**src/rtl/imm_gen_stage.sv**
```systemverilog
// Registered MIPS immediate-generation stage: decodes the opcode at accept time,
// buffers up to two results and counts unrecognised opcodes (saturating).
module imm_gen_stage (
  input  logic        clk,
  input  logic        rst_n,
  input  logic [31:0] in_instr,
  input  logic        in_valid,
  output logic        in_ready,
  output logic [31:0] out_imm,
  output logic [4:0]  out_rt,
  output logic [2:0]  out_kind,
  output logic        out_valid,
  input  logic        out_ready,
  output logic [7:0]  unk_cnt
);

  typedef enum logic [2:0] {
    KIND_NONE = 3'd0,
    KIND_ZEXT = 3'd1,
    KIND_SEXT = 3'd2,
    KIND_LUI  = 3'd3,
    KIND_BR   = 3'd4
  } kind_t;

  logic [1:0]  r_count;
  logic [31:0] r_imm0, r_imm1;
  logic [4:0]  r_rt0, r_rt1;
  kind_t       r_kind0, r_kind1;
  logic [7:0]  r_unk;

  logic        w_accept;
  logic        w_pop;
  logic [5:0]  w_opcode;
  logic [15:0] w_imm16;
  logic [4:0]  w_rt;
  logic [31:0] w_imm;
  kind_t       w_kind;
  logic        w_unk;
  logic        w_unused_bits;

  assign w_opcode      = in_instr[31:26];
  assign w_rt          = in_instr[20:16];
  assign w_imm16       = in_instr[15:0];
  assign w_unused_bits = ^in_instr[25:21];

  assign in_ready  = (r_count != 2'd2);
  assign out_valid = (r_count != 2'd0);
  assign w_accept  = in_valid & in_ready;
  assign w_pop     = out_valid & out_ready;

  always_comb begin
    w_imm  = 32'h0000_0000;
    w_kind = KIND_NONE;
    w_unk  = 1'b0;
    case (w_opcode)
      6'h0F: begin
        w_imm  = {w_imm16, 16'h0000};
        w_kind = KIND_LUI;
      end
      6'h0C, 6'h0D, 6'h0E: begin
        w_imm  = {16'h0000, w_imm16};
        w_kind = KIND_ZEXT;
      end
      6'h08, 6'h09, 6'h0A, 6'h0B, 6'h23, 6'h2B: begin
        w_imm  = {{16{w_imm16[15]}}, w_imm16};
        w_kind = KIND_SEXT;
      end
      6'h04, 6'h05: begin
        w_imm  = {{14{w_imm16[15]}}, w_imm16, 2'b00};
        w_kind = KIND_BR;
      end
      6'h00, 6'h02, 6'h03: begin
        w_kind = KIND_NONE;
      end
      default: begin
        w_unk = 1'b1;
      end
    endcase
  end

  // Head only shifts when a second entry exists, so an emptied head keeps its last value.
  always_ff @(posedge clk or negedge rst_n) begin
    if (!rst_n) begin
      r_count <= 2'd0;
      r_imm0  <= 32'h0000_0000;
      r_imm1  <= 32'h0000_0000;
      r_rt0   <= 5'd0;
      r_rt1   <= 5'd0;
      r_kind0 <= KIND_NONE;
      r_kind1 <= KIND_NONE;
    end else begin
      case ({w_accept, w_pop})
        2'b10: begin
          if (r_count == 2'd0) begin
            r_imm0  <= w_imm;
            r_rt0   <= w_rt;
            r_kind0 <= w_kind;
          end else begin
            r_imm1  <= w_imm;
            r_rt1   <= w_rt;
            r_kind1 <= w_kind;
          end
          r_count <= r_count + 2'd1;
        end
        2'b01: begin
          if (r_count == 2'd2) begin
            r_imm0  <= r_imm1;
            r_rt0   <= r_rt1;
            r_kind0 <= r_kind1;
          end
          r_count <= r_count - 2'd1;
        end
        2'b11: begin
          r_imm0  <= w_imm;
          r_rt0   <= w_rt;
          r_kind0 <= w_kind;
        end
        default: begin
        end
      endcase
    end
  end

  always_ff @(posedge clk or negedge rst_n) begin
    if (!rst_n) begin
      r_unk <= 8'd0;
    end else if (w_accept && w_unk && (r_unk != 8'hFF)) begin
      r_unk <= r_unk + 8'd1;
    end
  end

  assign out_imm  = r_imm0;
  assign out_rt   = r_rt0;
  assign out_kind = r_kind0;
  assign unk_cnt  = r_unk;

endmodule

```
**config.mk**
```make
export PLATFORM = ihp-sg13g2
export DESIGN_NAME = imm_gen_stage
export DESIGN_NICKNAME = d
export VERILOG_FILES = /design/src/rtl/imm_gen_stage.sv
export SDC_FILE = /design/constraint.sdc
export NUM_CORES = 1
export LEC_CHECK = 0
export BUFFER_PORTS_ARGS = -buffer_cell sg13g2_buf_2
export CORE_UTILIZATION = 45
export DETAILED_ROUTE_END_ITERATION = 16
export GPL_TIMING_DRIVEN = 0
export PLACE_DENSITY = 0.75
export SLEW_MARGIN = 30
export SYNTH_ARGS = -nofsm -noshare
export SYNTH_HDL_FRONTEND = slang
export SYNTH_SLANG_ARGS = --single-unit
export TNS_END_PERCENT = 10
```
**constraint.sdc**
```tcl
create_clock -name clk -period 1.4 [get_ports clk]
set_input_delay 0.07 -clock clk [delete_from_list [all_inputs] [get_ports clk]]
set_output_delay 0.07 -clock clk [all_outputs]
set_load 0.01 [all_outputs]
```
### Word-level counts from Yosys, hierarchy flattened

Index checks and enable logic that the tools add are counted.

| word-level totals | value |
|---|---|
| logic and storage cells | 62 |
| output and inout bits | 50 |
| register bits | 90 |
| bits of input ports | 36 |

| cells by class | value |
|---|---|
| bitwise logic cells | 3 |
| $add $sub $neg | 3 |
| muxes and demuxes | 13 |
| equal/unequal tests | 22 |
| reductions and logical operators | 13 |

Operator list:

| kind | count |
|---|---|
| 32-bit one-hot mux with 4 select lines | 1 |
| 32-bit one-hot mux with 3 select lines | 1 |
| 32-bit two-way mux | 2 |
| 6-bit by 4-bit equality test with 1-bit output, second input constant | 8 |
| 5-bit one-hot mux with 3 select lines | 1 |
| 15-bit OR reduction | 1 |
| 6-bit by 2-bit equality test with 1-bit output, second input constant | 2 |
| 6-bit by 3-bit equality test with 1-bit output, second input constant | 2 |
| 6-bit equality test, second input constant | 2 |
| 3-bit one-hot mux with 4 select lines | 1 |
| 5-bit two-way mux | 2 |
| 3-bit one-hot mux with 3 select lines | 1 |
| 8-bit by 1-bit adder with 8-bit output, second input constant | 1 |
| 8-bit inequality test, second input constant | 1 |
| 2-bit equality test, second input constant | 3 |
| 6-bit zero test | 1 |
| 3-bit two-way mux | 2 |
| 2-bit inequality test, second input constant | 3 |
| 6-bit OR reduction | 1 |
| 2-bit one-hot mux with 2 select lines | 1 |
| 2-bit nonzero test | 2 |
| 3-bit AND reduction | 1 |
| 3-bit nonzero test | 1 |
| 3-bit OR reduction | 1 |
| 10 further kinds | 12 |

### Longest topological paths before layout

Gate-level depths: netlist of the first run.

| depth | value |
|---|---|
| depth after elaboration | 5 |
| mapped depth | 7 |
| mapped depth without buffers | 5 |

### Worst setup path before layout of the first run

No wires, ideal clock.

| timing | value |
|---|---|
| path type | register -> register |
| start point | register r_count[1] |
| end point | register r_imm0[20] (netlist: out_imm[20]) |
| cell stages (with the launch flop) | 7 |
| buffers on the path | 2 |
| data arrival time | 0.930 ns |
| library setup time | 0.128 ns |
| setup slack | 0.342 ns |
| period minus slack after synthesis | 1.058 ns |
| data required time | 1.272 ns |
| cells stage by stage | dfrbpq_1 -> or2_1 -> and3_1 -> buf_1 -> nor3_2 -> buf_2 -> a22oi_1 |

| between the ends | value |
|---|---|
| longest elaborated chain between the ends | 5 |
| elaborated cells between the ends (all ways) | 14 |
| classes of those cells | 7 x eq/ne; 1 x mux; 2 x bitwise; 4 x reduce/logical |

Ends and longest elaborated chain:

| what | RTL line | source |
|---|---|---|
| from (decl) | 25 | `logic [1:0] r_count;` |
| from (signal assigned) | 103 | `r_count <= r_count + 2'd1;` |
| from (signal assigned) | 111 | `r_count <= r_count - 2'd1;` |
| 2-bit nonzero test * | 47 | `assign out_valid = (r_count != 2'd0);` |
| net out_valid | 12 | `output logic out_valid,` |
| 1-bit AND * | 49 | `assign w_pop = out_valid & out_ready;` |
| 2-bit by 1-bit equality test with 1-bit output / 2-bit equality test (equally long branches) | 92 | `case ({w_accept, w_pop})` |
| 2-bit inequality test (no line) / 3-bit nonzero test (equally long branches) | - |  |
| 3-bit AND reduction (no line) | - |  |
| to (signal assigned) | 95 | `r_imm0 <= w_imm;` |
| to (signal assigned) | 107 | `r_imm0 <= r_imm1;` |
| to (signal assigned) | 114 | `r_imm0 <= w_imm;` |
| to (decl) | 26 | `logic [31:0] r_imm0, r_imm1;` |

The timed path passes the listed nets; every way through them passes the cells marked *.
A chain may end at the register's enable or synchronous reset.

### Worst setup path after layout of the first run

| timing | value |
|---|---|
| start point | input in_instr[29] |
| end point | register r_imm1[6] |

| between the ends | value |
|---|---|
| longest elaborated chain between the ends | 3 |
| elaborated cells between the ends (all ways) | 16 |
| classes of those cells | 12 x eq/ne; 1 x mux; 3 x reduce/logical |

Ends and longest elaborated chain:

| what | RTL line | source |
|---|---|---|
| from (decl) | 6 | `input logic [31:0] in_instr,` |
| 6-bit by 4-bit equality test with 1-bit output, or another cell as far along | 55 | `case (w_opcode)` |
| 6-bit OR reduction, or another cell as far along | - |  |
| 32-bit one-hot mux with 4 select lines * | 55 |  |
| to (signal assigned) | 99 | `r_imm1 <= w_imm;` |
| to (decl) | 26 |  |

Mark *: on every way between the ends. The rest lies on a longest branch, timed or not.

==> impl_metrics.toml, run 1 <==
[sta]
period_needed_ns = 1.35
setup_ws_ns = 0.0550
slew_headroom = 0.864
rsz0062_at_grt = "false"
clock.fmax_ghz = 0.743
tightest_slew_ns = 0.340
fin_hold_ws_ns = 0.00560
setup-tns-final_ns = 0
skew_ns = 0.00388
slew_violations = 0
timing.final.crit_share = 0.961
setup_violations = 0
hold_violations = 0
drv_fanout = 1

[final_layout]
drive_gt1_frac = 0.213
final_nets = 656
final_cells = 624
final_cell_mix = "97 x buf_2, 90 x dfrbpq_1, 73 x nand2_1"
antenna_cells = 0
multiInputGateArea_um2 = 2960
layout_commonest_cell = "buf_2"
final_util = 0.581
num-fill-cells = 888
final_cell_area_um2 = 9820
area_delta_synth_final_pct = 25.3
register_area_um2 = 4410

[floorplan]
rows = 34
io_pins = 86
core_um2 = 16900
fp.dieArea_um2 = 27900
tap_cells = 0
die_w_um = 167
fp.dieH_um = 167
initial_core_util = 0.463

[pwr]
clockPowerShare = 0.200
power.leakage_nw = 511
p_switching_mw = 1.75
power.density_nw_per_um2 = 781
ir_drop_v = 0.00717
p_sw_frac = 0.228
seq_power_share = 0.604
p_comb_frac = 0.196
internal_power_mw = 5.91
finalPower_mw = 7.67

[place]
gp_congestion = 0.509
io_buffers = 80
place_inst = 575
dpl-instance-area_um2 = 8900
dp_slack_ns = -0.169
hpwl_mm = 14.9

[synth]
synth_warnings = 1
syn-cell-area_um2 = 7830
syn_nets = 484
syn_area_per_cell_um2 = 17.5
yosysSeqAreaShare = 0.563
synth-seq-cells = 90
synth.distinct_cells = 33
synthCells = 448
synthFlopType = "dfrbpq_1"

[worst_setup_path]
critPathLaunch = "in_instr[29]"
r2r-start = "r_count[1]"
critical_path.max_fanout = 7
cp_top_family = "buffers and inverters"
path_common_cell = "dlygate4sd3_1"
cp_data_arrival_time_ns = 1.56
timing.rr.end = "out_imm[15]"
required_ns = 1.62
startpoint_type = "primary input"
cp-end-kind = "flop"
slowest_delay_ns = 0.39
cp_slowest_cell = "dlygate4sd3_1"
worstRegToRegCells = 7
ff2ff_setup_slack_ns = 0.09
worst-path-buf-inv = 4
crit_type = "in2reg"
crit_chain = "dlygate4sd3_1, buf_2, nor2_1, nor3_2, buf_8, a22oi_1, dlygate4sd3_1, o21ai_1"

[min_path]
min_path_cells = 3
hold_path.startpoint = "in_instr[28]"
hold_class = "in2reg"
holdPathEnd = "r_kind1[0]"

[run]
max_cap_viol_count = 0

[route]
ant_nets = 0
dr_wl_metal3_mm = 7.90
dr.pass1.iters = 5
via_count = 4228
vias_per_cell = 6.78
drtIter0Drc = 396
drt_wl_total_mm = 19.0
metal4RoutedLength_mm = 1.42
metal2_length_mm = 9.67
drc = 0
wl_per_cell_um = 30.4

[grt]
grt_overflow = 0
grt_use_total = 0.0939
grt_pass1_wl_mm = 29.5
grt_max_degree = 17
grt_pass1_vias = 4170
antenna_found_initial = 0

[clock_tree]
cts_tree = "done"
htreeDepth = 4
clk_path_buf_depth = 2
cts_root_buffer = "buf_4"
cts_inserted_buffers = 17
clk_latency_ns = 0.34
cts.sinks = 90
clk_pin_slew_worst_paths_ns = 0.04

[status]
status = "complete, but fails checks"
violations = "fanout limit"
## sequential cells by signal, summed over array words and instances (netlist names)
signal and cells:
out_imm 32, r_imm1 32, unk_cnt 8, out_rt 5, r_rt1 5, out_kind 3
r_kind1 3, r_count 2
## how the worst max path moves through the flow
stage	endpoint	slack, ns	depth (start not counted)
final	r_imm1[6]	0.05	8
after global routing	r_imm1[25]	0.0007	8
after CTS	r_imm1[24]	0.02	9
after global placement	out_imm[25]	-0.02	1
after detailed placement	out_imm[0]	-0.17	9
after floorplan	out_imm[20]	0.34	6
## synthesized netlist by cell type, types with 2 or more instances
| cell type | n | share of area |
|---|---|---|
| a22oi_1 | 49 | 0.068 |
| nor2_1 | 8 | 0.0074 |
| buf_1 | 23 | 0.021 |
| nand2_1 | 74 | 0.069 |
| a21oi_1 | 17 | 0.020 |
| or2_1 | 3 | 0.0035 |
| nor2b_1 | 4 | 0.0046 |
| nor3_1 | 3 | 0.0035 |
| a221oi_1 | 14 | 0.026 |
| mux2_1 | 10 | 0.023 |
| and3_1 | 3 | 0.0049 |
| dfrbpq_1 | 90 | 0.56 |
| buf_4 | 2 | 0.0037 |
| a21o_1 | 3 | 0.0049 |
| buf_2 | 7 | 0.0081 |
| and2_1 | 9 | 0.010 |
| nand2b_1 | 4 | 0.0046 |
| nor4_1 | 4 | 0.0056 |
| inv_1 | 22 | 0.015 |
| nor3_2 | 2 | 0.0042 |
| nand3_1 | 8 | 0.0093 |
| o21ai_1 | 71 | 0.082 |
| buf_8 | 4 | 0.012 |
| or4_1 | 2 | 0.0037 |
| xor2_1 | 4 | 0.0074 |
## power groups by stage
stage | Combinational (mW) | Sequential [mW] | Clock [mW]
final | 1.50 | 4.63 | 1.53
after global routing | 1.67 | 4.68 | 1.65
after CTS | 1.50 | 4.62 | 1.55
after detailed placement | 1.43 | 4.66 | 0
after global placement | 1.32 | 4.64 | 0
after floorplan | 0.642 | 4.69 | 0
## worst reg2reg max path, delay by kind of cell (launching register included)
family,cells,stage delay [ns]
buffers and inverters,3,0.47
multiplexers,1,0.18
flip-flops,1,0.22
AO/OA/AOI/OAI,3,0.32
## routing by layer
metal   up-vias  GRT usage  part of all wire
Metal1     2020          -                 -
Metal2     1988      0.250              0.51
Metal3      218      0.135              0.42
Metal4        2    0.00474             0.075
Metal5        -          0           0.00037
## timing repair
action                                  4_1_cts  5_1_grt
endpoints found under the setup margin       41       39
resized for setup                            11       12
pin swaps                                     1        2
setup buffers                                 1        1
endpoints found under the hold margin        50        0
cloned                                        0        0
hold buffers                                 25        0
## cell type report
class                           count  area share
Sequential cell                    90       0.449
Buffer                             35      0.0360
Multi-Input combinational cell    300       0.302
Inverter                           22      0.0122
Clock buffer                       17      0.0399
Clock inverter                      6     0.00333
Timing Repair Buffer              154       0.157
## kinds of logic after synthesis
group                     synth area share
buffers and inverters               0.0605
AOI/OAI and AO/OA                    0.202
muxes                               0.0232
and+or+nand+nor                      0.142
DFF                                  0.563
xor gates and xnor gates           0.00927
No activity file was read; power rests on OpenSTA's default activity.
==> run 2, diff against run 1 <==
--- a/config.mk
+++ b/config.mk
@@ -6,10 +6,12 @@
 export NUM_CORES = 1
 export LEC_CHECK = 0
 export BUFFER_PORTS_ARGS = -buffer_cell sg13g2_buf_2
-export CORE_UTILIZATION = 45
+export CELL_PAD_IN_SITES_DETAIL_PLACEMENT = 1
+export CELL_PAD_IN_SITES_GLOBAL_PLACEMENT = 2
+export CORE_UTILIZATION = 37
 export DETAILED_ROUTE_END_ITERATION = 16
 export GPL_TIMING_DRIVEN = 0
-export PLACE_DENSITY = 0.75
+export PLACE_DENSITY = 0.88
 export SLEW_MARGIN = 30
 export SYNTH_ARGS = -nofsm -noshare
 export SYNTH_HDL_FRONTEND = slang
==> impl_metrics.toml, run 2 (synthesized netlist as in run 1, its figures left out) <==
[place]
gp_congestion = 0.486
place_inst = 573
io_buffers = 80
hpwl_mm = 16.5
dp_slack_ns = -0.220
dpl-instance-area_um2 = 8890

[sta]
slew_headroom = 0.869
hold_violations = 0
skew_ns = 0.00443
drv_fanout = 1
setup_violations = 0
setup_ws_ns = 0.0756
timing.final.crit_share = 0.946
tightest_slew_ns = 0.329
period_needed_ns = 1.32
clock.fmax_ghz = 0.755
slew_violations = 0

[floorplan]
fp.dieH_um = 180
initial_core_util = 0.376
tap_cells = 0
io_pins = 86
die_w_um = 180
rows = 38
core_um2 = 20800
fp.dieArea_um2 = 32600

[final_layout]
multiInputGateArea_um2 = 2970
final_cell_area_um2 = 9880
drive_gt1_frac = 0.225
final_nets = 636
final_util = 0.474
final_cells = 604
antenna_cells = 0
num-fill-cells = 1422
layout_commonest_cell = "buf_2"
area_delta_synth_final_pct = 26.1
final_cell_mix = "99 x buf_2, 90 x dfrbpq_1, 73 x nand2_1"
register_area_um2 = 4410

[clock_tree]
cts_root_buffer = "buf_8"
htreeDepth = 4
cts.sinks = 90
clk_latency_ns = 0.30
cts_inserted_buffers = 17
cts_tree = "done"
clk_path_buf_depth = 2
clk_pin_slew_worst_paths_ns = 0.03

[status]
violations = "fanout limit"
status = "complete, but fails checks"

[grt]
grt_max_degree = 17
antenna_found_initial = 0
grt_overflow = 0
grt_pass1_vias = 4211
grt_use_total = 0.0883
grt_pass1_wl_mm = 32.2

[route]
dr_wl_metal3_mm = 8.74
wl_per_cell_um = 35.1
top_layer_used = "Metal4"
metal2_length_mm = 11.5
ant_nets = 0
dr.pass1.iters = 4
vias_per_cell = 6.85
drtIter0Drc = 278
drt_wl_total_mm = 21.2
drc = 0
metal4RoutedLength_um = 949
via_count = 4135

[worst_setup_path]
required_ns = 1.56
startpoint_type = "flop"
crit_type = "reg2reg"
cp_data_arrival_time_ns = 1.49
critical_path.max_fanout = 8
cp-end-kind = "flop"

[pwr]
ir_drop_v = 0.00681
p_comb_frac = 0.173
p_sw_frac = 0.224
finalPower_mw = 8.68
seq_power_share = 0.535
internal_power_mw = 6.74
power.density_nw_per_um2 = 879
p_switching_mw = 1.94
clockPowerShare = 0.292
power.leakage_nw = 691

[min_path]
hold_class = "in2reg"

[run]
max_cap_viol_count = 0
==> run 2: cell count changes in the layout (fill, tap and decap cells not counted) <==
cell | before | now
buf_16 | 0 | 16
buf_1 | 56 | 51
dlygate4sd3_1 | 25 | 8
buf_8 | 21 | 5
nor4_1 | 4 | 3
buf_2 | 97 | 99
nor4_2 | 1 | 2
==> run 2: repair_timing <==
item                                    in CTS  in global routing
hold endpoints to repair                    10                  0
gates resized for setup                     11                 15
setup buffers                                1                  0
endpoints found under the setup margin      45                 44
hold buffers                                 8                  0
pin swaps                                    1                  1
==> run 2: final cells by class <==
class,instances,share of cell area
Multi-Input combinational cell,300,0.301
Clock inverter,6,0.00331
Inverter,22,0.0121
Timing Repair Buffer,134,0.126
Sequential cell,90,0.446
Buffer,35,0.0358
Clock buffer,17,0.0758
==> run 2: power by group through the flow <==
stage	registers, mW	logic [mW]	clock network, mW
floorplan	4.69	0.642	0
global placement	4.64	1.34	0
detailed placement	4.68	1.46	0
CTS	4.65	1.50	2.55
global route	4.71	1.67	2.65
finish	4.65	1.50	2.54
==> run 2: final timing paths <==
check | depth (start not counted) | slack [ns] | end | from
worst max-delay path | 7 | 0.08 | out_imm[25] | r_count[1]
worst min-delay path | 3 | 0.02 | r_count[0] | in_valid
worst max register to register | 7 | 0.08 | out_imm[25] | r_count[1]
worst min register to register | 2 | 0.28 | out_imm[6] | out_imm[6]
max in group asynchronous | 5 | 0.47 | r_kind1[0] | rst_n
min in group asynchronous | 3 | 0.36 | r_rt1[2] | rst_n
==> run 2: critical path: stages (launching register included) <==
cell	delay, ns
dfrbpq_1	0.22
mux2_1	0.17
a21o_1	0.12
buf_1	0.13
buf_1	0.15
buf_1	0.20
o21ai_1	0.10
a22oi_1	0.10
==> run 2: stage by stage <==
step | TNS (ns) | hold WS, ns
2_1_floorplan | 0 | 0.151
3_3_place_gp | -2.24 | 0.268
3_5_place_dp | -5.00 | 0.273
4_1_cts | 0 | 0.00745
5_1_grt | -0.0609 | 0.0106
6_report | 0 | 0.0244
==> run 2: routing by layer <==
metal / vias up / global-route usage
Metal3: 116 / 0.124
Metal2: 2037 / 0.243
Metal1: 1982 / -
Metal4: 0 / 0
Metal5: - / 0
==> run 3, diff against run 2 <==
--- a/config.mk
+++ b/config.mk
@@ -5,13 +5,14 @@
 export SDC_FILE = /design/constraint.sdc
 export NUM_CORES = 1
 export LEC_CHECK = 0
-export BUFFER_PORTS_ARGS = -buffer_cell sg13g2_buf_2
 export CELL_PAD_IN_SITES_DETAIL_PLACEMENT = 1
 export CELL_PAD_IN_SITES_GLOBAL_PLACEMENT = 2
-export CORE_UTILIZATION = 37
+export CORE_UTILIZATION = 41
 export DETAILED_ROUTE_END_ITERATION = 16
+export DONT_BUFFER_PORTS = 1
 export GPL_TIMING_DRIVEN = 0
 export PLACE_DENSITY = 0.88
+export REMOVE_ABC_BUFFERS = 1
 export SLEW_MARGIN = 30
 export SYNTH_ARGS = -nofsm -noshare
 export SYNTH_HDL_FRONTEND = slang
==> impl_metrics.toml, run 3 (synthesized netlist as in run 1, its figures left out) <==
[status]
status = "complete, but fails checks"
violations = "hold timing, fanout limit"

[sta]
drv_fanout = 1
hold_violations = 90
rsz0062_at_grt = "false"
tightest_slew_ns = 0.266
skew_ns = 0.00366
slew_headroom = 0.894
clock.fmax_ghz = 0.773
setup-tns-final_ns = 0
setup_violations = 0
fin_hold_ws_ns = -0.167
slew_violations = 0
period_needed_ns = 1.29
timing.final.crit_share = 0.925

[worst_setup_path]
cp_slowest_cell = "dfrbpq_1"
worst-path-buf-inv = 4
startpoint_type = "flop"
path_common_cell = "buf_2"
timing.rr.end = "r_imm1[18]"
slowest_delay_ns = 0.21
r2r-start = "r_count[0]"
crit_type = "reg2reg"
cp_top_family = "buffers and inverters"
ff2ff_setup_slack_ns = 0.11
worstRegToRegCells = 8
crit_chain = "nand2_1, or2_1, buf_1, buf_2, buf_2, nor2_2, buf_2, a22oi_1"
cp_data_arrival_time_ns = 1.50
critical_path.max_fanout = 8
cp-end-kind = "flop"
required_ns = 1.61

[grt]
grt_max_degree = 91
grt_pass1_wl_mm = 29.5
grt_use_total = 0.0871
grt_overflow = 0
grt_pass1_vias = 3928
antenna_found_initial = 0

[clock_tree]
holdBufCountCts = 29
clk_pin_slew_worst_paths_ns = 0.04
clk_path_buf_depth = 2
cts_root_buffer = "buf_4"
clk_latency_ns = 0.34
cts.sinks = 90
cts_tree = "done"
htreeDepth = 4
cts_inserted_buffers = 17

[pwr]
ir_drop_v = 0.00995
power.leakage_nw = 621
power.density_nw_per_um2 = 828

[route]
wl_per_cell_um = 37.1
drtIter0Drc = 188
dr.pass1.iters = 4
vias_per_cell = 7.09
via_count = 3681
ant_nets = 0
drc = 0
drt_wl_total_mm = 19.2

[final_layout]
area_delta_synth_final_pct = 13.1
register_area_um2 = 4410
final_cells = 519
antenna_cells = 0
final_nets = 551
final_util = 0.473
num-fill-cells = 1254
drive_gt1_frac = 0.0867
final_cell_mix = "90 x dfrbpq_1, 74 x nand2_1, 71 x o21ai_1"
multiInputGateArea_um2 = 2950
layout_commonest_cell = "dfrbpq_1"
final_cell_area_um2 = 8860

[place]
place_inst = 464
io_buffers = 0
gp_congestion = 0.508
dpl-instance-area_um2 = 7860
hpwl_mm = 13.7

[floorplan]
rows = 36
core_um2 = 18700
fp.dieH_um = 173
die_w_um = 173
tap_cells = 0
fp.dieArea_um2 = 30000
io_pins = 86
initial_core_util = 0.418

[run]
max_cap_viol_count = 0

[min_path]
hold_class = "in2async"
run 3: cell type report:
cell class,count,area share
clock buffer,17,0.0442
clock inverter,6,0.00369
inverter,22,0.0135
multi-input combinational,300,0.333
sequential,90,0.498
timing repair buffer,84,0.107
run 3: per-stage QoR:
| step | power [mW] | worst slack, ns |
|---|---|---|
| after floorplan | 5.29 | -0.671 |
| after global placement | 5.61 | -1.81 |
| after detailed placement | 5.72 | -0.235 |
| after CTS | 7.35 | 0.00254 |
| after global routing | 7.66 | 0.00525 |
| final | 7.34 | 0.106 |
run 3: how the worst max path moves through the flow:
stage | start | end | slack [ns] | depth (start not counted)
2_1_floorplan | r_count[1] | out_imm[30] | -0.67 | 4
4_1_cts | r_count[1] | out_rt[3] | 0.003 | 6
3_3_place_gp | r_count[1] | out_imm[30] | -1.81 | 4
3_5_place_dp | r_count[1] | out_imm[21] | -0.23 | 8
5_1_grt | r_count[1] | out_imm[21] | 0.005 | 6
6_report | r_count[0] | r_imm1[18] | 0.11 | 8
run 3: routing by layer:
metal	global-route usage	up-vias	part of all wire	wire length, um
Metal2	0.225	1836	0.54	10400
Metal4	0	0	0.013	259
Metal5	0	-	0	0
Metal1	-	1809	-	-
Metal3	0.134	36	0.44	8560
run 3: what timing repair did:
action | in CTS | in global routing
hold endpoints to repair | 173 | 90
setup endpoints to repair | 42 | 48
resized for setup | 14 | 12
pin swaps | 0 | 2
setup buffers | 0 | 4
run 3: worst register-to-register path, delay by kind of cell, from the launching register on:
| kind | cells | stage delay, ns |
|---|---|---|
| buf+inv | 4 | 0.54 |
| simple gates | 3 | 0.33 |
| flops | 1 | 0.21 |
| compound gates | 1 | 0.08 |
run 3: where the power goes:
part / total [mW] / switching (mW) / internal [mW]
clock: 1.56 / 0.686 / 0.876
sequential: 4.78 / 0.408 / 4.37
combinational: 0.996 / 0.571 / 0.424
total: 7.34 / 1.67 / 5.67
